The PDK used here is IHP SG13G2 with a modified .lib file: the timing, capacitance and power values were changed, while the .lef, .gds and wire RC files are unchanged. All results below are for the modified .lib, and differ from what the original PDK gives.

## config.mk

```make
export PLATFORM = ihp-sg13g2
export DESIGN_NAME = branch_resolve
export DESIGN_NICKNAME = d
export VERILOG_FILES = /design/src/rtl/branch_resolve_pkg.sv /design/src/rtl/branch_resolve_cond.sv /design/src/rtl/branch_resolve.sv
export SDC_FILE = /design/constraint.sdc
export NUM_CORES = 1
export LEC_CHECK = 0
export BUFFER_PORTS_ARGS = -buffer_cell sg13g2_buf_2
export CAP_MARGIN = 20
export CORE_AREA = 22 22 236 239
export CTS_BUF_LIST = sg13g2_buf_16
export CTS_CLUSTER_SIZE = 5
export DETAILED_ROUTE_END_ITERATION = 8
export DIE_AREA = 0 0 258 261
export LIB_FILES = /design/modified/sg13g2_stdcell_typ_1p20V_25C.lib
export PLACE_DENSITY_LB_ADDON = 0.15
export SLEW_MARGIN = 20
export SYNTH_ARGS = -nofsm -noshare
export SYNTH_HDL_FRONTEND = slang
export SYNTH_SLANG_ARGS = --single-unit
```

## constraint.sdc

```tcl
create_clock -name clk -period 4.6 [get_ports clk]
set_input_delay 0.23 -clock clk [delete_from_list [all_inputs] [get_ports clk]]
set_output_delay 0.23 -clock clk [all_outputs]
set_load 0.005 [all_outputs]
```

## src/rtl/branch_resolve_pkg.sv

```systemverilog
// Shared definitions for the execute-stage branch resolver: MIPS branch
// opcodes, REGIMM rt codes and the redirect FSM state encodings.
package branch_resolve_pkg;

  localparam logic [5:0] EXE_BEQ     = 6'b000100;
  localparam logic [5:0] EXE_BNE     = 6'b000101;
  localparam logic [5:0] EXE_BLEZ    = 6'b000110;
  localparam logic [5:0] EXE_BGTZ    = 6'b000111;
  localparam logic [5:0] EXE_BRANCHS = 6'b000001;

  localparam logic [4:0] EXE_BLTZ    = 5'b00000;
  localparam logic [4:0] EXE_BGEZ    = 5'b00001;
  localparam logic [4:0] EXE_BLTZAL  = 5'b10000;
  localparam logic [4:0] EXE_BGEZAL  = 5'b10001;

  localparam logic [1:0] ST_IDLE     = 2'd0;
  localparam logic [1:0] ST_WAIT_DS  = 2'd1;
  localparam logic [1:0] ST_ISSUE    = 2'd2;

endpackage

```

## src/rtl/branch_resolve_cond.sv

```systemverilog
// Pure combinational MIPS branch condition evaluator, shared with the ID
// compare path.
module branch_cond
  import branch_resolve_pkg::*;
(
  input  logic [5:0]  opcode,
  input  logic [4:0]  rt_code,
  input  logic [31:0] a,
  input  logic [31:0] b,
  output logic        take
);

  logic a_zero;
  assign a_zero = (a == 32'd0);

  always_comb begin
    take = 1'b0;
    case (opcode)
      EXE_BEQ:  take = (a == b);
      EXE_BNE:  take = (a != b);
      EXE_BLEZ: take = a[31] | a_zero;
      EXE_BGTZ: take = ~a[31] & ~a_zero;
      EXE_BRANCHS: begin
        case (rt_code)
          EXE_BLTZ, EXE_BLTZAL: take = a[31];
          EXE_BGEZ, EXE_BGEZAL: take = ~a[31];
          default:              take = 1'b0;
        endcase
      end
      default: take = 1'b0;
    endcase
  end

endmodule

```

## src/rtl/branch_resolve.sv

```systemverilog
// Execute-stage branch resolution: evaluates the branch, detects mispredicts
// against the static ID prediction and holds a single PC redirect for fetch.
//
// state      | meaning
// IDLE       | no redirect pending, branches may resolve
// WAIT_DS    | mispredict seen, waiting for the delay slot to reach ID
// ISSUE      | redirect_valid high until fetch accepts it
module branch_resolve
  import branch_resolve_pkg::*;
#(
  parameter int PERF_W = 32
) (
  input  logic              clk,
  input  logic              resetn,
  input  logic              branchE,
  input  logic              pred_takeE,
  input  logic [31:0]       instrE,
  input  logic [31:0]       rs_valE,
  input  logic [31:0]       rt_valE,
  input  logic [31:0]       pc_plus4E,
  input  logic [31:0]       immE,
  input  logic              stallE,
  input  logic              flush_excE,
  input  logic              ds_readyD,
  input  logic              redirect_ready,
  output logic              actual_takeE,
  output logic              mispredE,
  output logic              redirect_valid,
  output logic [31:0]       redirect_pc,
  output logic              busy,
  output logic [PERF_W-1:0] branch_cnt,
  output logic [PERF_W-1:0] mispred_cnt
);

  logic [1:0]  state_q;
  logic        cond_take;
  logic        res;
  logic [31:0] target;
  logic        unused_fields;

  assign unused_fields = ^{instrE[25:21], instrE[15:0], immE[31:30]};

  branch_cond u_cond (
    .opcode  (instrE[31:26]),
    .rt_code (instrE[20:16]),
    .a       (rs_valE),
    .b       (rt_valE),
    .take    (cond_take)
  );

  assign actual_takeE = branchE & cond_take;
  assign res          = branchE & ~stallE & ~flush_excE & (state_q == ST_IDLE);
  assign mispredE     = res & (actual_takeE ^ pred_takeE);

  // Not-taken correction skips the delay slot, which is already in ID.
  assign target = actual_takeE ? (pc_plus4E + {immE[29:0], 2'b00})
                               : (pc_plus4E + 32'd4);

  always_ff @(posedge clk or negedge resetn) begin
    if (!resetn) begin
      state_q     <= ST_IDLE;
      redirect_pc <= 32'd0;
    end else if (flush_excE) begin
      state_q <= ST_IDLE;
    end else begin
      case (state_q)
        ST_IDLE: begin
          if (mispredE) begin
            redirect_pc <= target;
            state_q     <= ds_readyD ? ST_ISSUE : ST_WAIT_DS;
          end
        end
        ST_WAIT_DS: if (ds_readyD) state_q <= ST_ISSUE;
        ST_ISSUE:   if (redirect_ready) state_q <= ST_IDLE;
        default:    state_q <= ST_IDLE;
      endcase
    end
  end

  always_ff @(posedge clk or negedge resetn) begin
    if (!resetn) begin
      branch_cnt  <= '0;
      mispred_cnt <= '0;
    end else begin
      if (res)      branch_cnt  <= branch_cnt + PERF_W'(1);
      if (mispredE) mispred_cnt <= mispred_cnt + PERF_W'(1);
    end
  end

  // Decoded straight from the state register so an async reset drops it at once.
  assign redirect_valid = (state_q == ST_ISSUE);
  assign busy           = (state_q != ST_IDLE);

endmodule

```

## ihp-sg13g2_excerpts/config.mk

```make
# From ihp-sg13g2/config.mk (excerpt)
# A value set with ?= is a default, which the design's own settings replace.
export DONT_USE_CELLS += \
sg13g2_lgcp_1 \
sg13g2_sighold \
sg13g2_slgcp_1 \
sg13g2_dfrbp_2
export MIN_ROUTING_LAYER    ?= Metal2
export MAX_ROUTING_LAYER    ?= Metal5
```

## ihp-sg13g2_excerpts/tech.lef

```lef
# From ihp-sg13g2/lef/sg13g2_tech.lef (excerpt)
LAYER Metal2
  TYPE ROUTING ;
  DIRECTION VERTICAL ;
  PITCH 0.48 ;
  WIDTH 0.20 ;
END Metal2
LAYER Metal3
  TYPE ROUTING ;
  DIRECTION HORIZONTAL ;
  PITCH 0.42 ;
  WIDTH 0.20 ;
END Metal3
LAYER Metal4
  TYPE ROUTING ;
  DIRECTION VERTICAL ;
  PITCH 0.48 ;
  WIDTH 0.20 ;
END Metal4
LAYER Metal5
  TYPE ROUTING ;
  DIRECTION HORIZONTAL ;
  PITCH 0.42 ;
  WIDTH 0.20 ;
END Metal5
# From ihp-sg13g2/lef/sg13g2_stdcell.lef (excerpt)
SITE CoreSite
  CLASS CORE ;
  SIZE 0.48 BY 3.78 ;
END CoreSite
```

## ihp-sg13g2_excerpts/setRC.tcl

```tcl
# From ihp-sg13g2/setRC.tcl (excerpt)
# Resistance in kohm and capacitance in pF, per um of wire. Final timing uses extracted values instead.
set_layer_rc -layer Metal2 -resistance 2.53519E-03 -capacitance 1.69121E-04
set_layer_rc -layer Metal3 -resistance 1.54329E-03 -capacitance 1.82832E-04
set_layer_rc -layer Metal4 -resistance 6.31424E-04 -capacitance 1.66454E-04
set_layer_rc -layer Metal5 -resistance 6.84051E-04 -capacitance 8.57431E-05
set_wire_rc -signal -resistance 2.07259E-03 -capacitance 1.73072E-04
set_wire_rc -clock -resistance 2.48603E-03 -capacitance 1.44812E-04
```

## ihp-sg13g2_excerpts/modified/cells.lib

```liberty
/* modified .lib (not the original values) */
/* Excerpt of the modified library that the flow read. It holds, for a selection of cell families,
   the type with the most instances after synthesis of the first run. Some cells of the worst setup
   path after layout of the first run are included. Delay tables are given for some arcs of that
   path, cut to the rows and columns near its slews and loads. Where several tables fit an arc's
   edges, the slowest sets its delay; tables that set no delay on this path are left out. The other
   tables are samples, cut to their first index points. Everything else is left out. */
/* /design/modified/sg13g2_stdcell_typ_1p20V_25C.lib (modified) */
library (sg13g2_stdcell_typ_1p20V_25C) {
  delay_model : table_lookup;
  capacitive_load_unit (1,pf);
  leakage_power_unit : "1pW";
  time_unit : "1ns";
  voltage_unit : "1V";
  nom_voltage : 1.2;
  power_lut_template (POWER_7x7ds1) {
    variable_1 : input_transition_time;
    variable_2 : total_output_net_capacitance;
  }
  lu_table_template (TIMING_DELAY_7x7ds1) {
    variable_1 : input_net_transition;
    variable_2 : total_output_net_capacitance;
  }
  power_lut_template (passive_POWER_7x1ds1) {
    variable_1 : input_transition_time;
  }
  cell (sg13g2_a21oi_1) {
    area : 9.072;
    cell_leakage_power : 191.177;
    pin (Y) {
      direction : "output";
      function : "!((A1*A2)+B1)";
    }
    pin (A1) {
      direction : "input";
      capacitance : 0.00409893;
      rise_capacitance : 0.00406085;
      fall_capacitance : 0.00413701;
    }
    pin (A2) {
      direction : "input";
      capacitance : 0.00414731;
      rise_capacitance : 0.00421032;
      fall_capacitance : 0.0040843;
    }
    pin (B1) {
      direction : "input";
      capacitance : 0.00391447;
      rise_capacitance : 0.00401037;
      fall_capacitance : 0.00381859;
    }
  }
  cell (sg13g2_a221oi_1) {
    area : 14.5152;
    pin (Y) {
      direction : "output";
      function : "!((A1*A2)+(B1*B2)+C1)";
      timing () {
        related_pin : "A1";
        timing_sense : negative_unate;
        timing_type : combinational;
        when : "(A2 * B1 * !B2 * !C1)";
        cell_rise (TIMING_DELAY_7x7ds1) {
          index_1 ("0.0186, 0.0966");
          index_2 ("0.001, 0.0234, 0.039");
          values ( \
            "0.124944, 0.3596, 0.520558", \
            "0.15811, 0.395226, 0.556584" \
          );
        }
      }
    }
    pin (A1) {
      direction : "input";
      capacitance : 0.00403451;
      rise_capacitance : 0.0040001;
      fall_capacitance : 0.00406892;
    }
    pin (A2) {
      direction : "input";
      capacitance : 0.00408336;
      rise_capacitance : 0.00414903;
      fall_capacitance : 0.0040177;
    }
    pin (B1) {
      direction : "input";
      capacitance : 0.00397736;
      rise_capacitance : 0.00396605;
      fall_capacitance : 0.00398868;
    }
    pin (B2) {
      direction : "input";
      capacitance : 0.004108;
      rise_capacitance : 0.00419594;
      fall_capacitance : 0.00402008;
    }
    pin (C1) {
      direction : "input";
      capacitance : 0.00388402;
      rise_capacitance : 0.00398938;
      fall_capacitance : 0.00377866;
    }
  }
  cell (sg13g2_and2_1) {
    area : 9.072;
    cell_leakage_power : 187.15;
    pin (X) {
      direction : "output";
      function : "(A*B)";
    }
    pin (A) {
      direction : "input";
      capacitance : 0.00302565;
      rise_capacitance : 0.0030278;
      fall_capacitance : 0.00302348;
    }
    pin (B) {
      direction : "input";
      capacitance : 0.00301798;
      rise_capacitance : 0.0030815;
      fall_capacitance : 0.00295446;
    }
  }
  cell (sg13g2_and4_1) {
    area : 14.5152;
    pin (X) {
      direction : "output";
      function : "(A*B*C*D)";
      timing () {
        related_pin : "D";
        timing_sense : positive_unate;
        timing_type : combinational;
        cell_rise (TIMING_DELAY_7x7ds1) {
          index_1 ("0.174, 0.3294, 0.6408");
          index_2 ("0.001, 0.0234");
          values ( \
            "0.220132, 0.318734", \
            "0.257057, 0.358831", \
            "0.312212, 0.419653" \
          );
        }
      }
    }
    pin (A) {
      direction : "input";
      capacitance : 0.00282003;
      rise_capacitance : 0.00280412;
      fall_capacitance : 0.00283594;
    }
    pin (B) {
      direction : "input";
      capacitance : 0.00296999;
      rise_capacitance : 0.00301101;
      fall_capacitance : 0.00292896;
    }
    pin (C) {
      direction : "input";
      capacitance : 0.00296452;
      rise_capacitance : 0.00301661;
      fall_capacitance : 0.00291242;
    }
    pin (D) {
      direction : "input";
      capacitance : 0.00297399;
      rise_capacitance : 0.00303732;
      fall_capacitance : 0.00291064;
    }
  }
  cell (sg13g2_buf_1) {
    area : 7.2576;
    cell_leakage_power : 115.833;
    pin (X) {
      direction : "output";
      function : "A";
    }
    pin (A) {
      direction : "input";
      capacitance : 0.0024671;
      rise_capacitance : 0.00249908;
      fall_capacitance : 0.00243511;
    }
  }
  cell (sg13g2_buf_2) {
    area : 9.072;
    pin (X) {
      direction : "output";
      function : "A";
      timing () {
        related_pin : "A";
        timing_sense : positive_unate;
        timing_type : combinational;
        cell_rise (TIMING_DELAY_7x7ds1) {
          index_1 ("0.0966, 0.174, 0.3294, 0.6408");
          index_2 ("0.001, 0.0468");
          values ( \
            "0.100989, 0.177901", \
            "0.127152, 0.205663", \
            "0.165015, 0.248094", \
            "0.217012, 0.310769" \
          );
        }
      }
    }
    pin (A) {
      direction : "input";
      capacitance : 0.00285499;
      rise_capacitance : 0.00290267;
      fall_capacitance : 0.00280732;
    }
  }
  cell (sg13g2_dfrbpq_1) {
    area : 48.9888;
    cell_leakage_power : 893.403;
    pin (Q) {
      direction : "output";
      function : "IQ";
      timing () {
        related_pin : "CLK";
        timing_sense : non_unate;
        timing_type : rising_edge;
        cell_rise (TIMING_DELAY_7x7ds1) {
          index_1 ("0.0186, 0.0966, 0.174");
          index_2 ("0.001, 0.0234, 0.039");
          values ( \
            "0.182885, 0.259221, 0.3099", \
            "0.226843, 0.303851, 0.354667", \
            "0.256876, 0.333742, 0.384545" \
          );
        }
      }
    }
    pin (CLK) {
      direction : "input";
      capacitance : 0.00368367;
      rise_capacitance : 0.00394924;
      fall_capacitance : 0.00337385;
      internal_power () {
        rise_power (passive_POWER_7x1ds1) {
          index_1 ("0.0186, 0.0966, 0.174");
          values ( \
            "0.0165702, 0.0159907, 0.0160303" \
          );
        }
      }
    }
    pin (D) {
      direction : "input";
      capacitance : 0.00188809;
      rise_capacitance : 0.00187467;
      fall_capacitance : 0.00190153;
    }
    pin (RESET_B) {
      direction : "input";
      capacitance : 0.00676526;
      rise_capacitance : 0.00677846;
      fall_capacitance : 0.00675425;
    }
    ff (IQ,IQN) {
      clear : "RESET_B'";
      clocked_on : "CLK";
      next_state : "D";
    }
  }
  cell (sg13g2_inv_1) {
    area : 5.4432;
    cell_leakage_power : 86.3144;
    pin (Y) {
      direction : "output";
      function : "!(A)";
      timing () {
        related_pin : "A";
        timing_sense : negative_unate;
        timing_type : combinational;
        cell_rise (TIMING_DELAY_7x7ds1) {
          index_1 ("0.0186, 0.0966, 0.174");
          index_2 ("0.001, 0.0234");
          values ( \
            "0.0197421, 0.081501", \
            "0.0382401, 0.122284", \
            "0.0474809, 0.154589" \
          );
        }
      }
    }
    pin (A) {
      direction : "input";
      capacitance : 0.00283878;
      rise_capacitance : 0.00289001;
      fall_capacitance : 0.00278755;
    }
  }
  cell (sg13g2_mux2_1) {
    area : 18.144;
    cell_leakage_power : 371.972;
    pin (X) {
      direction : "output";
      function : "(!S*A0)+(S*A1)";
      timing () {
        related_pin : "A0";
        timing_sense : positive_unate;
        timing_type : combinational;
        cell_rise (TIMING_DELAY_7x7ds1) {
          index_1 ("0.0186, 0.0966, 0.174");
          index_2 ("0.001, 0.0234, 0.039");
          values ( \
            "0.122087, 0.231219, 0.299815", \
            "0.176967, 0.286613, 0.355359", \
            "0.214313, 0.325339, 0.394305" \
          );
        }
      }
    }
    pin (A0) {
      direction : "input";
      capacitance : 0.00314202;
      rise_capacitance : 0.00319;
      fall_capacitance : 0.00309403;
    }
    pin (A1) {
      direction : "input";
      capacitance : 0.00325961;
      rise_capacitance : 0.0033074;
      fall_capacitance : 0.00321182;
    }
    pin (S) {
      direction : "input";
      capacitance : 0.00570685;
      rise_capacitance : 0.00575915;
      fall_capacitance : 0.00565455;
    }
  }
  cell (sg13g2_nand2_1) {
    area : 7.2576;
    cell_leakage_power : 132.43;
    pin (Y) {
      direction : "output";
      function : "!(A*B)";
    }
    pin (A) {
      direction : "input";
      capacitance : 0.00378057;
      rise_capacitance : 0.00383521;
      fall_capacitance : 0.00372593;
    }
    pin (B) {
      direction : "input";
      capacitance : 0.00390134;
      rise_capacitance : 0.0040558;
      fall_capacitance : 0.00374686;
    }
  }
  cell (sg13g2_nand4_1) {
    area : 10.8864;
    pin (Y) {
      direction : "output";
      function : "!(A*B*C*D)";
      timing () {
        related_pin : "C";
        timing_sense : negative_unate;
        timing_type : combinational;
        cell_fall (TIMING_DELAY_7x7ds1) {
          index_1 ("0.174, 0.3294");
          index_2 ("0.001, 0.0234");
          values ( \
            "0.189055, 0.482282", \
            "0.229825, 0.554386" \
          );
        }
      }
    }
    pin (A) {
      direction : "input";
      capacitance : 0.00376105;
      rise_capacitance : 0.00380224;
      fall_capacitance : 0.00371985;
    }
    pin (B) {
      direction : "input";
      capacitance : 0.00394355;
      rise_capacitance : 0.00407014;
      fall_capacitance : 0.00381693;
    }
    pin (C) {
      direction : "input";
      capacitance : 0.00396808;
      rise_capacitance : 0.00411133;
      fall_capacitance : 0.00382483;
    }
    pin (D) {
      direction : "input";
      capacitance : 0.00392914;
      rise_capacitance : 0.00408886;
      fall_capacitance : 0.00376942;
    }
  }
  cell (sg13g2_nor2_1) {
    area : 7.2576;
    cell_leakage_power : 148.433;
    pin (Y) {
      direction : "output";
      function : "!(A+B)";
    }
    pin (A) {
      direction : "input";
      capacitance : 0.00416573;
      rise_capacitance : 0.00412669;
      fall_capacitance : 0.00420478;
    }
    pin (B) {
      direction : "input";
      capacitance : 0.00399911;
      rise_capacitance : 0.00410009;
      fall_capacitance : 0.00389812;
    }
  }
  cell (sg13g2_nor3_1) {
    area : 9.072;
    pin (Y) {
      direction : "output";
      function : "!(A+B+C)";
      timing () {
        related_pin : "B";
        timing_sense : negative_unate;
        timing_type : combinational;
        cell_rise (TIMING_DELAY_7x7ds1) {
          index_1 ("0.0966, 0.174");
          index_2 ("0.001, 0.0234");
          values ( \
            "0.135076, 0.418452", \
            "0.157392, 0.455186" \
          );
        }
      }
    }
    pin (A) {
      direction : "input";
      capacitance : 0.00412504;
      rise_capacitance : 0.00406908;
      fall_capacitance : 0.00418099;
    }
    pin (B) {
      direction : "input";
      capacitance : 0.0041405;
      rise_capacitance : 0.00412733;
      fall_capacitance : 0.00415368;
    }
    pin (C) {
      direction : "input";
      capacitance : 0.0039713;
      rise_capacitance : 0.00407737;
      fall_capacitance : 0.00386524;
    }
  }
  cell (sg13g2_o21ai_1) {
    area : 9.072;
    cell_leakage_power : 155.767;
    pin (Y) {
      direction : "output";
      function : "!((A1+A2)*B1)";
      timing () {
        related_pin : "A2";
        timing_sense : negative_unate;
        timing_type : combinational;
        cell_fall (TIMING_DELAY_7x7ds1) {
          index_1 ("0.0186, 0.0966, 0.174, 0.3294, 0.6408");
          index_2 ("0.001, 0.0234");
          values ( \
            "0.0542649, 0.184469", \
            "0.0863405, 0.232863", \
            "0.103874, 0.27276", \
            "0.124616, 0.337008", \
            "0.146149, 0.433915" \
          );
        }
      }
      internal_power () {
        related_pin : "B1";
        rise_power (POWER_7x7ds1) {
          index_1 ("0.0186, 0.0966");
          index_2 ("0.001, 0.0234, 0.039");
          values ( \
            "0.0029517, 0.0038468, 0.00383351", \
            "0.00268439, 0.00343542, 0.00350335" \
          );
        }
      }
    }
    pin (A1) {
      direction : "input";
      capacitance : 0.00448416;
      rise_capacitance : 0.00460736;
      fall_capacitance : 0.00436096;
    }
    pin (A2) {
      direction : "input";
      capacitance : 0.004443;
      rise_capacitance : 0.00469163;
      fall_capacitance : 0.00419437;
    }
    pin (B1) {
      direction : "input";
      capacitance : 0.00426881;
      rise_capacitance : 0.00438849;
      fall_capacitance : 0.00414912;
    }
  }
  cell (sg13g2_or2_1) {
    area : 9.072;
    cell_leakage_power : 190.726;
    pin (X) {
      direction : "output";
      function : "(A+B)";
    }
    pin (A) {
      direction : "input";
      capacitance : 0.00316;
      rise_capacitance : 0.0031479;
      fall_capacitance : 0.00317208;
    }
    pin (B) {
      direction : "input";
      capacitance : 0.00294031;
      rise_capacitance : 0.00300667;
      fall_capacitance : 0.00287395;
    }
  }
  cell (sg13g2_or3_1) {
    area : 12.7008;
    pin (X) {
      direction : "output";
      function : "(A+B+C)";
      timing () {
        related_pin : "B";
        timing_sense : positive_unate;
        timing_type : combinational;
        cell_rise (TIMING_DELAY_7x7ds1) {
          index_1 ("0.0186, 0.0966, 0.174");
          index_2 ("0.001, 0.0234");
          values ( \
            "0.0644178, 0.133799", \
            "0.104879, 0.174908", \
            "0.131587, 0.202948" \
          );
        }
      }
    }
    pin (A) {
      direction : "input";
      capacitance : 0.00332061;
      rise_capacitance : 0.00333416;
      fall_capacitance : 0.00330708;
    }
    pin (B) {
      direction : "input";
      capacitance : 0.00323537;
      rise_capacitance : 0.00328241;
      fall_capacitance : 0.00318833;
    }
    pin (C) {
      direction : "input";
      capacitance : 0.00307594;
      rise_capacitance : 0.00319922;
      fall_capacitance : 0.00295268;
    }
  }
  cell (sg13g2_xnor2_1) {
    area : 14.5152;
    cell_leakage_power : 259.04;
    pin (Y) {
      direction : "output";
      function : "!(A^B)";
      timing () {
        related_pin : "A";
        timing_sense : non_unate;
        timing_type : combinational;
        cell_rise (TIMING_DELAY_7x7ds1) {
          index_1 ("0.0186, 0.0966, 0.174");
          index_2 ("0.001, 0.0234, 0.039");
          values ( \
            "0.0478686, 0.164045, 0.243185", \
            "0.0721053, 0.192353, 0.271814", \
            "0.0871615, 0.216803, 0.29695" \
          );
        }
      }
      internal_power () {
        related_pin : "B";
        rise_power (POWER_7x7ds1) {
          index_1 ("0.0186, 0.0966");
          index_2 ("0.001, 0.0234");
          values ( \
            "0.0116934, 0.0116448", \
            "0.0111977, 0.0114294" \
          );
        }
      }
    }
    pin (A) {
      direction : "input";
      capacitance : 0.00590288;
      rise_capacitance : 0.00593773;
      fall_capacitance : 0.00586803;
    }
    pin (B) {
      direction : "input";
      capacitance : 0.00534273;
      rise_capacitance : 0.00536509;
      fall_capacitance : 0.00532036;
    }
  }
}
```

# results with the modified .lib
# After elaboration in Yosys (flattened, before gate mapping)
# Index checks and enable logic that the tools add are counted.
[word_totals]
ff_bits = 98
input_bits = 168
[classes]
addsub = 4
n_eq_ne = 15
muxes = 9
n_bitwise = 12
reduce_logical = 8
[ops]
columns = ["operator", "count"]
rows = [
  ["$add 32x1->32 const B", 2],
  ["$add 32x3->32 const B", 1],
  ["$add 32x32->32", 1],
  ["$eq 32x32->1", 1],
  ["$logic_not 32->1", 1],
  ["$mux 32", 1],
  ["$ne 32x32->1", 1],
  ["$eq 6x3->1 const B", 4],
  ["$eq 5x5->1 const B", 2],
  ["$mux 2", 5],
  ["$ne 3x3->1 const B", 3],
  ["$and 1x1->1", 6],
  ["$eq 6x1->1 const B", 1],
  ["$pmux 2 s3", 1],
  ["$reduce_and 3->1", 2],
  ["$eq 5x1->1 const B", 1],
  ["$logic_not 5->1", 1],
  ["$pmux 1 s5", 1],
  ["$not 1->1", 4],
  ["$reduce_or 2->1", 2],
  ["$eq 2x1->1 const B", 1],
  ["$eq 2x2->1 const B", 1],
  ["$logic_not 2->1", 1],
  ["$pmux 1 s2", 1],
  ["3 further kinds", 3],
]

# Logic depth before layout (Yosys ltp)
# Gate-level depths: netlist of the first run.
[logic_depth]
word_depth = 10
depth_mapped = 21
ltp_nobuf = 17

# Modules after synthesis
# A second synthesis of the first run with hierarchy kept.
[unflattened]
cells_unflattened = 877
hier_area_um2 = 12772.6
[by_module_without_submodules]
columns = ["module", "instances", "cells_each", "area_each_um2", "seq_area_each_um2"]
rows = [
  ["branch_resolve", 1, 809, 11838.2, 4800.9],
  ["branch_cond", 1, 68, 934.4, 0.0],
]

# Worst setup path before layout of the first run
# Ideal clock, no wire load.
[synth_path]
path_type = "input port to flip-flop"
from = "input port rs_valE[23]"
to = "register mispred_cnt[28]"
setup_time_ns = 0.144
arrival_ns = 4.551
path_slack_ns = -0.095
cell_stages = 20
cell_sequence = "nor4_2 -> nand4_1 -> o21ai_1 -> nand4_1 -> a221oi_1 -> buf_2 -> xnor2_1 -> nand4_1 -> nor3_2 -> and2_2 -> nand4_1 -> nor2_2 -> nand3_1 -> nor4_2 -> and3_1 -> buf_2 -> and2_1 -> buf_2 -> nand4_1 -> xnor2_1"
[synth_via]
elab_chain_cells = 7
elab_cells_between_ends = 10
[synth_lines]
columns = ["item", "line", "rtl"]
rows = [
  ["start, declared", "branch_resolve.sv:18", "input logic [31:0] rs_valE,"],
  ["$logic_not 32->1", "branch_resolve_cond.sv:14", "assign a_zero = (a == 32'd0);"],
  ["$not 1->1", "branch_resolve_cond.sv:22", "EXE_BGTZ: take = ~a[31] & ~a_zero;"],
  ["$and 1x1->1", "branch_resolve_cond.sv:22", ""],
  ["$pmux 1 s5 (*)", "branch_resolve_cond.sv:18", "case (opcode)"],
  ["$and 1x1->1 (*)", "branch_resolve.sv:51", "assign actual_takeE = branchE & cond_take;"],
  ["$xor 1x1->1 (*)", "branch_resolve.sv:53", "assign mispredE = res & (actual_takeE ^ pred_takeE);"],
  ["$and 1x1->1 (*)", "branch_resolve.sv:53", ""],
  ["end signal, assigned", "branch_resolve.sv:86", "if (mispredE) mispred_cnt <= mispred_cnt + PERF_W'(1);"],
  ["end, declared", "branch_resolve.sv:32", "output logic [PERF_W-1:0] mispred_cnt"],
]
# Mark *: on every way between the ends. The rest lies on a longest branch, timed or not.
# A chain may end at the register's enable or synchronous reset.

# Worst setup path after layout of the first run
[layout_path]
from = "input port rs_valE[7]"
to = "register redirect_pc[30]"
[layout_via]
elab_chain_cells = 8
elab_cells_between_ends = 12
[layout_lines]
columns = ["item", "line", "rtl"]
rows = [
  ["$logic_not 32->1", "branch_resolve_cond.sv:14", ""],
  ["$not 1->1", "branch_resolve_cond.sv:22", ""],
  ["$and 1x1->1", "branch_resolve_cond.sv:22", ""],
  ["$pmux 1 s5 (*)", "branch_resolve_cond.sv:18", ""],
  ["$and 1x1->1 (*)", "branch_resolve.sv:51", ""],
  ["$xor 1x1->1", "branch_resolve.sv:53", ""],
  ["$and 1x1->1", "branch_resolve.sv:53", ""],
  ["$reduce_and 3->1 (no source line)", "n/a", ""],
  ["end signal, assigned", "branch_resolve.sv:69", "redirect_pc <= target;"],
  ["end, declared", "branch_resolve.sv:29", "output logic [31:0] redirect_pc,"],
]
# Marked as above.

# Cells and area after synthesis of the first run, for the excerpt's cell types
[synth_cell_usage]
columns = ["lib_cell", "count", "area_um2"]
rows = [
  ["xnor2_1", 110, 1596.7],
  ["o21ai_1", 108, 979.8],
  ["nand2_1", 106, 769.3],
  ["dfrbpq_1", 98, 4800.9],
  ["nor2_1", 73, 529.8],
  ["buf_1", 63, 457.2],
  ["a21oi_1", 55, 499.0],
  ["inv_1", 55, 299.4],
  ["and2_1", 30, 272.2],
  ["nand4_1", 24, 261.3],
  ["a221oi_1", 16, 232.2],
  ["nor3_1", 16, 145.2],
  ["and4_1", 14, 203.2],
  ["or2_1", 14, 127.0],
  ["mux2_1", 7, 127.0],
  ["buf_2", 4, 36.3],
  ["or3_1", 2, 25.4],
  ["types not in the excerpt (14)", 183, 2191.0],
  ["all cells", 978, 13552.8],
]

# Cell delays on the worst setup path of the routed design of the first run
# Loads are pin plus wire capacitance. Wire resistance can move a delay away from a plain table lookup.
[layout_path_start]
path_type = "input port to flip-flop"
input_arrival_ns = 0.2300
[layout_path_arcs]
columns = ["lib_cell", "pins", "edge_in_out", "wire_delay_in_ns", "input_transition_ns", "output_load_pF", "arc_delay_ns"]
rows = [
  ["buf_16", "A -> X", "fall -> fall", 0.0004, 0.0007, 0.0163, 0.0619],
  ["nor4_2", "A -> Y", "fall -> rise", 0.0002, 0.0199, 0.0104, 0.2355],
  ["nand4_1", "C -> Y", "rise -> fall", 0.0002, 0.2032, 0.0092, 0.3062],
  ["buf_2", "A -> X", "fall -> fall", 0.0002, 0.2397, 0.0090, 0.1588],
  ["o21ai_1", "A2 -> Y", "fall -> rise", 0.0001, 0.0381, 0.0047, 0.1268],
  ["nand4_1", "A -> Y", "rise -> fall", 0.0000, 0.1468, 0.0075, 0.2342],
  ["buf_2", "A -> X", "fall -> fall", 0.0001, 0.2004, 0.0122, 0.1544],
  ["a221oi_1", "A2 -> Y", "fall -> rise", 0.0001, 0.0404, 0.0116, 0.2592],
  ["buf_2", "A -> X", "rise -> rise", 0.0002, 0.2400, 0.0133, 0.1648],
  ["o21ai_1", "A1 -> Y", "rise -> fall", 0.0002, 0.0496, 0.0054, 0.1052],
  ["a221oi_1", "A2 -> Y", "fall -> rise", 0.0000, 0.0796, 0.0123, 0.2850],
  ["nand3_1", "B -> Y", "rise -> fall", 0.0002, 0.2499, 0.0046, 0.2088],
  ["buf_2", "A -> X", "fall -> fall", 0.0000, 0.1373, 0.0118, 0.1348],
  ["a221oi_1", "A1 -> Y", "fall -> rise", 0.0001, 0.0369, 0.0038, 0.1618],
  ["buf_2", "A -> X", "rise -> rise", 0.0000, 0.1487, 0.0285, 0.1649],
  ["o21ai_1", "A2 -> Y", "rise -> fall", 0.0011, 0.0760, 0.0085, 0.1255],
  ["o21ai_1", "A1 -> Y", "fall -> rise", 0.0001, 0.0961, 0.0132, 0.2523],
  ["a221oi_1", "A2 -> Y", "rise -> fall", 0.0002, 0.2300, 0.0131, 0.2227],
  ["nor3_1", "B -> Y", "fall -> rise", 0.0002, 0.1620, 0.0106, 0.2808],
  ["o21ai_1", "A2 -> Y", "rise -> fall", 0.0001, 0.2706, 0.0074, 0.1729],
  ["o21ai_1", "A2 -> Y", "fall -> rise", 0.0001, 0.1120, 0.0118, 0.2379],
  ["and4_1", "D -> X", "rise -> rise", 0.0001, 0.2126, 0.0045, 0.2447],
  ["or3_1", "B -> X", "rise -> rise", 0.0000, 0.0559, 0.0022, 0.0874],
]
[layout_capture]
arrival_ns = 4.6208
required_ns = 4.7097
path_slack_ns = 0.0889

# results with the modified .lib
==> reports/qor.yml, run 1 <==
timing:
  drv_fanout: 1
  final_max_slew_viol_count: 0
  worst_pin_slew_ps: 459.1
  final_hold_viol_count: 0
  maxSlewHeadroom_pct: 81.69
  min_period_over_period_pct: 98.07
  finalClockSkew_ps: 10.67
  holdWs_ps: 179.3
  fmax_mhz: 221.7
  grt_setup_unrepaired: "yes"
  finalCriticalPeriod_ps: 4511
  setup_viol: 0
clocking:
  cts_tree: "done"
  cts-hold-fix-buffers: 0
  ctsHtreeMaxLevel: 4
  clock-sinks: 98
  cts_buffers: 17
  clkTransAtPathRegs_ps: 30
  clock_latency_ps: 260
  cts_root_buffer: "buf_16"
  cts_buffer_depth: 2
min_path:
  holdCritStartpoint: "flush_excE"
  hold_class: "input port to flip-flop"
  hold_end: "state_q[1]"
  hold_depth: 2
drt:
  first_pass_iters: 4
  post_drt_wl_per_cell_um: 27.34
  drt-total-wl_mm: 37.60
  drtAntennaViolNets: 0
  vias: 7744
  drtIter0Drc: 233
  drc: 0
  via_per_inst: 5.632
yosys:
  ys_top_cells_by_area: "dfrbpq_1 35%, xnor2_1 12%, o21ai_1 7.2%"
  synth.net_count: 1146
  yosys.area.top_type: "dfrbpq_1"
  ys_seq_elements: 98
  ys_types: 31
  ys_seq_area_share_pct: 35.42
  synth_area_per_cell_um2: 13.86
  syn_inst: 978
  netlist.area_leader.share_pct: 35.42
  yosysWarnings: 1
  syn_area_um2: 13550
  synth-main-ff-cell: "dfrbpq_1"
power:
  power_mw: 3.527
  p_per_area_nw_per_um2: 199.5
  p_leak_nw: 2004
  peakVddDrop_mv: 22.21
floorplanning:
  io_pins: 268
  coreArea_um2: 46020
  num_rows: 57
  fp.dieW_um: 258
  num_tap_cells: 0
  die_area_um2: 67340
  start_util_pct: 29.45
  die_h_um: 261
critical_path:
  crit_chain: "buf_16, nor4_2, nand4_1, buf_2, o21ai_1, nand4_1, buf_2, a221oi_1, buf_2, o21ai_1, a221oi_1, nand3_1, buf_2, a221oi_1, buf_2, o21ai_1, o21ai_1, a221oi_1, nor3_1, o21ai_1, o21ai_1, and4_1, or3_1"
  path_class: "input port to flip-flop"
  required_ps: 4710
  cp.arrival_ps: 4620
  cp_slowest_cell: "nand4_1"
  crit_top_cell: "o21ai_1"
  max_stage_delay_ps: 310
  r2r-end: "branch_cnt[31]"
  worstSetupEndpointType: "flip-flop"
  worstRegToRegCells: 17
  r2r-start: "state_q[0]"
  reg2reg_slack_ps: 510
  worstPathMaxFanout: 4
  cp-start-kind: "input port"
placement:
  place.gp.congestion: 0.6192
  dpl.hpwl_mm: 31.21
  io_buffers: 243
status:
  violations: "fanout limit"
  status: "finished with violations"
final_layout:
  diodes: 0
  syn_to_final_growth_pct: 30.39
  drive_gt1_share_pct: 22.11
  fill_cells: 3046
  fin_util_pct: 38.40
  final_nets: 1531
grt:
  grt_pass1_vias: 8077
  overflow: 0
  antenna_found_initial: 0
  grt_first_pass_wirelength_mm: 55.56
  grt_max_degree: 17
  grt_util_all_layers_pct: 7.230
flow_run:
  drv_cap: 0
==> area by class of cell <==
type                       count  area, µm²  area share [%]
timing repair buffer         433       3727           21.09
inverter                      55      299.4           1.694
multi-input combinational    758       7998           45.26
sequential                    98       4801           27.17
clock buffer                  17      771.1           4.363
clock inverter                14      76.20          0.4312
==> cells by family (layout without fill, tap and decap cells) <==
family / Yosys count / in the layout / synth area share (%)
AOI/OAI and AO/OA: 225 / 225 / 16.65
xor gates and xnor gates: 147 / 147 / 15.74
buffers and inverters: 122 / 519 / 5.850
DFF: 98 / 98 / 35.42
muxes: 7 / 7 / 0.9371
and+or+nand+nor: 379 / 379 / 25.40
==> where the power goes <==
group	total, mW	internal [mW]	switching, mW
sequential	1.97	1.92	0.0470
combinational	0.462	0.243	0.219
clock	1.10	0.754	0.340
total	3.53	2.92	0.606
==> routing by layer <==
layer | GRT usage, % | vias up | routed length (µm)
Metal4 | 0 | 2 | 241
Metal5 | 0 | - | 12
Metal2 | 15.45 | 3477 | 17640
Metal1 | - | 4198 | -
Metal3 | 13.57 | 67 | 19710
==> worst max-delay path: cells and delay by family <==
| family | cells | cell delay (ps) |
|---|---|---|
| AOI/OAI and AO/OA | 10 | 1950 |
| buffers and inverters | 6 | 820 |
| and+or+nand+nor | 7 | 1600 |
==> cells in the mapped netlist (all sizes together), types with 25 or more instances <==
master	instances
xnor2	110
o21ai	108
nand2	106
dfrbpq	98
nor2	74
buf	67
a21oi	55
inv	55
xor2	37
nand3	33
and2	31
a21o	25
==> repair_timing <==
action | CTS | global route
gates resized for setup | 1 | 21
setup buffers | 1 | 18
endpoints found under the setup margin | 1 | 18
pin swaps | 7 | 30
==> through the flow <==
step	instance area, µm²	TNS, ps	setup slack (ps)	instances
after CTS	17410	0	1.819	1358
after detailed placement	16550	-1294	-292.7	1326
final	17670	0	88.89	1375
after floorplan	13550	0	6.047	978
after global routing	17670	-1579	-348.1	1375
after global placement	16550	-429.7	-177.4	1326
==> layout by cell type (no fill, tap or decap), drive strengths merged, types with 12 or more instances in the layout <==
cell and n:
buf 450, xnor2 110, o21ai 108, nand2 106, dfrbpq 98, nor2 74, inv 69, a21oi 55
xor2 37, nand3 33, and2 31, a21o 25, nand4 24, nor4 22, a22oi 21, nor3 17
a221oi 16, and4 14, or2 14, nor2b 13, nand2b 12
==> registers in the layout, summed over array words and instances (netlist names) <==
register     cells
branch_cnt      32
state_q          2
mispred_cnt     32
redirect_pc     32
==> worst max-delay path by stage <==
stage | start | end | slack (ps)
floorplan | rs_valE[23] | mispred_cnt[28] | 6
global placement | rs_valE[17] | redirect_pc[31] | -180
detailed placement | rs_valE[17] | redirect_pc[31] | -290
CTS | rs_valE[21] | redirect_pc[31] | 2
global route | rs_valE[7] | redirect_pc[30] | -350
finish | rs_valE[7] | redirect_pc[30] | 90
(Power assumes the default switching activity.)
==> inputs of run 2 (changes only) <==
Settings changed: ABC_CLOCK_PERIOD_IN_PS set to 4600, CELL_PAD_IN_SITES_DETAIL_PLACEMENT set to 1, CELL_PAD_IN_SITES_GLOBAL_PLACEMENT set to 1.
# results with the modified .lib
==> reports/qor.yml, run 2 (synthesized netlist as in run 1, its figures left out) <==
final_layout:
  reg_top3: "branch_cnt: 32 flops, mispred_cnt: 32 flops, redirect_pc: 32 flops"
  register_area_um2: 4801  # unchanged
  diodes: 0  # unchanged
  final_nets: 1525  # -0.39%
  final_cells: 1369  # -0.44%
  final_cell_mix: "264 x buf_2, 156 x buf_1, 110 x xnor2_1, 108 x o21ai_1, 106 x nand2_1"
  fill_cells: 3433  # +13%
  multi_input_area_um2: 7987  # -0.14%
  mostFrequentLayoutCell: "buf_2"
  drive_gt1_share_pct: 22.13  # +0.024 points
  syn_to_final_growth_pct: 30.08
floorplanning:
  start_util_pct: 29.45  # unchanged
  io_pins: 268  # unchanged
  coreArea_um2: 46020  # unchanged
  num_tap_cells: 0  # unchanged
  die_area_um2: 67340  # unchanged
  die_h_um: 261  # unchanged
  num_rows: 57  # unchanged
  fp.dieW_um: 258  # unchanged
clocking:
  ctsHtreeMaxLevel: 4  # unchanged
  cts_tree: "done"
  cts-hold-fix-buffers: 0  # unchanged
  clkTransAtPathRegs_ps: 40  # about the same
  cts_buffers: 17  # unchanged
  cts_root_buffer: "buf_16"
  cts_buffer_depth: 2  # unchanged
  clock_latency_ps: 260  # about the same
  clock-sinks: 98  # unchanged
timing:
  final_hold_viol_count: 0  # unchanged
  min_period_over_period_pct: 96.90  # -1.2 points
  maxSlewHeadroom_pct: 82.34  # +0.65 points
  fmax_mhz: 224.4  # +1.2%
  drv_fanout: 1  # unchanged
  setup_viol: 0  # unchanged
  finalClockSkew_ps: 25.43  # +14.77 ps
  grt_setup_unrepaired: "yes"
  fin_setup_tns_ps: 0  # unchanged
  worst_pin_slew_ps: 442.9  # -16.19 ps
  final_max_slew_viol_count: 0  # unchanged
  finalCriticalPeriod_ps: 4457  # -53.83 ps
power:
  power_mw: 3.531  # +0.14%
  peakVddDrop_mv: 4.429  # -80%
  p_leak_nw: 1887  # -5.8%
  p_per_area_nw_per_um2: 200.3  # +0.37%
critical_path:
  max_stage_delay_ps: 310  # about the same
  cp_slowest_cell: "nand4_1"
  path_buf_inv: 10  # +4
  critical_path_depth: 27  # +17%
  required_ps: 4670  # -40 ps
  worstPathMaxFanout: 5  # +1
  worstRegToRegCells: 17  # unchanged
  path_class: "input port to flip-flop"
  cp-start-kind: "input port"
  cp_top_family: "compound AO/OA/AOI/OAI gates"
  worstSetupEndpointType: "flip-flop"
  cp.arrival_ps: 4530  # -90 ps
grt:
  grt_first_pass_wirelength_mm: 59.28  # +6.7%
  grt_max_degree: 17  # unchanged
  antenna_found_initial: 0  # unchanged
  overflow: 0  # unchanged
  grt_pass1_vias: 8573  # +6.1%
  grt_util_all_layers_pct: 7.653  # +0.42 points
placement:
  dpl.hpwl_mm: 33.03  # +5.8%
  io_buffers: 243  # unchanged
  place.gp.congestion: 0.6035  # -2.5%
  dp_cells: 1330  # +0.30%
status:
  violations: "fanout limit"
  status: "finished with violations"
drt:
  drc: 0  # unchanged
  drt-total-wl_mm: 39.55  # +5.2%
  wl_metal3_mm: 19.86  # +0.76%
  first_pass_iters: 4  # unchanged
  vias: 7714  # -0.39%
  wl_metal4_um: 363  # +51%
  post_drt_wl_per_cell_um: 28.89  # +5.6%
  drtIter0Drc: 312  # +34%
  wl_metal2_mm: 19.33  # +9.6%
  via_per_inst: 5.635  # about the same
  drtAntennaViolNets: 0  # unchanged
flow_run:
  drv_cap: 0  # unchanged
min_path:
  hold_class: "input port to flip-flop"
  hold_depth: 2  # unchanged
run 2: cell count changes in the layout (fill, tap and decap cells not counted), moves of 2 or more:
cell     before  now
nand2_2       2    0
buf_2       261  264
nand2_1     104  106
and3_1        6    8
buf_1       166  156
and3_2        2    0
run 2: area by class of cell:
cell class | count | share of cell area [%]
Multi-Input combinational cell | 758 | 45.30
Inverter | 55 | 1.698
Clock inverter | 14 | 0.4322
Clock buffer | 17 | 4.374
Sequential cell | 98 | 27.23
Timing Repair Buffer | 427 | 20.96
run 2: report_power, final:
part	internal (mW)	switching, mW
Sequential	1.92	0.0514
Clock	0.754	0.339
Combinational	0.243	0.219
run 2: per-layer routing:
metal   vias to the layer above  global-route usage, %  part of all wire, %
Metal1                     4189                      -                    -
Metal3                       43                  13.83                   50
Metal5                        -                      0                    0
Metal4                        0                      0                 0.92
Metal2                     3482                  17.03                   49
run 2: final timing paths:
check                           startpoint               to  slack [ps]
max                            rs_valE[25]  redirect_pc[31]         140
min                             flush_excE       state_q[1]         160
max reg2reg                     state_q[1]   branch_cnt[31]         450
min reg2reg                mispred_cnt[31]  mispred_cnt[31]         320
max in group asynchronous           resetn  redirect_pc[18]        3260
min in group asynchronous           resetn   branch_cnt[19]         180
run 2: through the flow:
stage | area, µm² | setup slack (ps) | util, % | hold WS, ps
after floorplan | 13550 | 6.047 | - | 297.2
after global placement | 16600 | -166.3 | 36.06 | 303.7
after detailed placement | 16600 | -259.9 | 36.06 | 304.0
after CTS | 17460 | 13.65 | 37.93 | 122.8
after global routing | 17630 | -177.6 | 38.31 | 61.90
final | 17630 | 142.7 | 38.31 | 159.1
run 2: what timing repair did:
| action | CTS | global route |
|---|---|---|
| endpoints found under the setup margin | 1 | 6 |
| setup buffers | 2 | 6 |
| pin swaps | 3 | 25 |
| resized for setup | 0 | 16 |
==> inputs of run 3 (changes only) <==
Settings changed: PLACE_DENSITY set to 0.72, PLACE_DENSITY_LB_ADDON 0.15 to unset.
# results with the modified .lib
==> reports/qor.yml, run 3 (synthesized netlist as in run 1, its figures left out) <==
status:
  status: "finished with violations"
  violations: "fanout limit"
placement:
  dp_cells: 1327  # -0.23%
  io_buffers: 243  # unchanged
  pre_cts_slack_ps: -276.4  # -16.44 ps
  dpl_cell_area_um2: 16580  # about the same
  dpl.hpwl_mm: 33.90  # +2.6%
  place.gp.congestion: 0.6127  # +1.5%
power:
  power_mw: 3.543  # +0.34%
  p_int_mw: 2.921  # about the same
  pwr-share-seq_pct: 55.6  # -0.3 points
  power_switching_uw: 621.0  # +1.8%
  share_comb_of_total_power_pct: 13.3  # +0.2 points
  power_frac_clock_pct: 31.0  # about the same
  peakVddDrop_mv: 2.621  # -41%
  p_leak_nw: 1875  # -0.61%
  switching_share_pct: 17.53  # +0.24 points
  p_per_area_nw_per_um2: 199.5  # -0.38%
critical_path:
  cp_top_family: "compound AO/OA/AOI/OAI gates"
  crit_top_cell: "o21ai_1"
  required_ps: 4690  # +20 ps
  path_class: "input port to flip-flop"
  max_stage_delay_ps: 300  # about the same
  cp-start-kind: "input port"
  path_buf_inv: 8  # -2
  cp.arrival_ps: 4550  # +20 ps
  worstSetupEndpointType: "flip-flop"
  cp_slowest_cell: "mux2_1"
  worstPathMaxFanout: 8  # +3
timing:
  finalCriticalPeriod_ps: 4461  # +3.452 ps
  holdWs_ps: 165.6  # +6.514 ps
  grt_setup_unrepaired: "yes"
  finalClockSkew_ps: 18.00  # -7.436 ps
  drv_fanout: 1  # unchanged
  final_max_slew_viol_count: 0  # unchanged
  timing.final.ws_setup_ps: 139.3  # -3.452 ps
  min_period_over_period_pct: 96.97  # about the same
  final_hold_viol_count: 0  # unchanged
  fin_setup_tns_ps: 0  # unchanged
  setup_viol: 0  # unchanged
  maxSlewHeadroom_pct: 81.90  # -0.44 points
  worst_pin_slew_ps: 454.0  # +11.08 ps
  fmax_mhz: 224.2  # about the same
final_layout:
  fin_util_pct: 38.59  # +0.28 points
  mostFrequentLayoutCell: "buf_2"
  final_cells: 1374  # +0.37%
  drive_gt1_share_pct: 21.98  # -0.15 points
  diodes: 0  # unchanged
  reg_top3: "branch_cnt: 32 flops, mispred_cnt: 32 flops, redirect_pc: 32 flops"
  syn_to_final_growth_pct: 31.03
  final_nets: 1530  # +0.33%
  final_area_um2: 17760  # +0.73%
  final_cell_mix: "256 x buf_2, 166 x buf_1, 110 x xnor2_1, 108 x o21ai_1, 105 x nand2_1"
grt:
  overflow: 0  # unchanged
  antenna_found_initial: 0  # unchanged
  grt_first_pass_wirelength_mm: 60.28  # +1.7%
  grt_max_degree: 17  # unchanged
  grt_pass1_vias: 8447  # -1.5%
  grt_util_all_layers_pct: 7.781  # +0.13 points
drt:
  drt-total-wl_mm: 40.94  # +3.5%
  vias: 7950  # +3.1%
  post_drt_wl_per_cell_um: 29.79  # +3.1%
  drtIter0Drc: 467  # +50%
  via_per_inst: 5.786  # +2.7%
  first_pass_iters: 4  # unchanged
  drtAntennaViolNets: 0  # unchanged
  drc: 0  # unchanged
clocking:
  cts-hold-fix-buffers: 0  # unchanged
  clock-sinks: 98  # unchanged
  cts_buffers: 17  # unchanged
  clkTransAtPathRegs_ps: 30  # about the same
  cts_root_buffer: "buf_16"
  cts_tree: "done"
  clock_latency_ps: 260  # about the same
  ctsHtreeMaxLevel: 4  # unchanged
  cts_buffer_depth: 2  # unchanged
floorplanning:
  die_h_um: 261  # unchanged
  io_pins: 268  # unchanged
  die_area_um2: 67340  # unchanged
  fp.dieW_um: 258  # unchanged
  num_rows: 57  # unchanged
  coreArea_um2: 46020  # unchanged
  start_util_pct: 29.45  # unchanged
  num_tap_cells: 0  # unchanged
flow_run:
  drv_cap: 0  # unchanged
min_path:
  hold_class: "input port to flip-flop"
run 3: path summary, 6_finish.rpt:
check                                startpoint               to  slack, ps  cells past startpoint
worst max-delay path                rs_valE[21]  redirect_pc[31]        140                     25
worst min-delay path                 flush_excE       state_q[1]        170                      2
worst max register to register       state_q[0]   branch_cnt[31]        420                     17
worst min register to register  mispred_cnt[31]  mispred_cnt[31]        320                      1
max in group asynchronous                resetn  redirect_pc[26]       3360                      4
min in group asynchronous                resetn    branch_cnt[7]        220                      1
run 3: final cells by class:
cell class / count / area, µm²
sequential: 98 / 4801
clock inverter: 14 / 76.20
multi-input combinational: 758 / 8014
timing repair buffer: 432 / 3798
clock buffer: 17 / 771.1
fill: 3437 / 28260
inverter: 55 / 299.4
run 3: per-layer routing:
layer	vias to the layer above	part of all wire [%]	global-route usage [%]	wire length [µm]
Metal5	-	0.23	0	93
Metal4	6	0.99	0	406
Metal3	112	47	13.35	19360
Metal2	3641	51	18.22	21080
Metal1	4191	-	-	-
run 3: power by group through the flow:
| stage | clock network [mW] | registers, mW | logic (mW) |
|---|---|---|---|
| after global routing | 1.16 | 1.98 | 0.515 |
| after detailed placement | 0 | 1.99 | 0.465 |
| final | 1.10 | 1.97 | 0.473 |
| after CTS | 1.12 | 1.97 | 0.469 |
| after floorplan | 0 | 1.98 | 0.218 |
| after global placement | 0 | 1.99 | 0.457 |
run 3: timing repair:
item	4_1_cts	5_1_grt
endpoints found under the setup margin	3	12
hold endpoints to repair	0	0
pin swaps	1	35
gates resized for setup	0	23
setup buffers	1	15
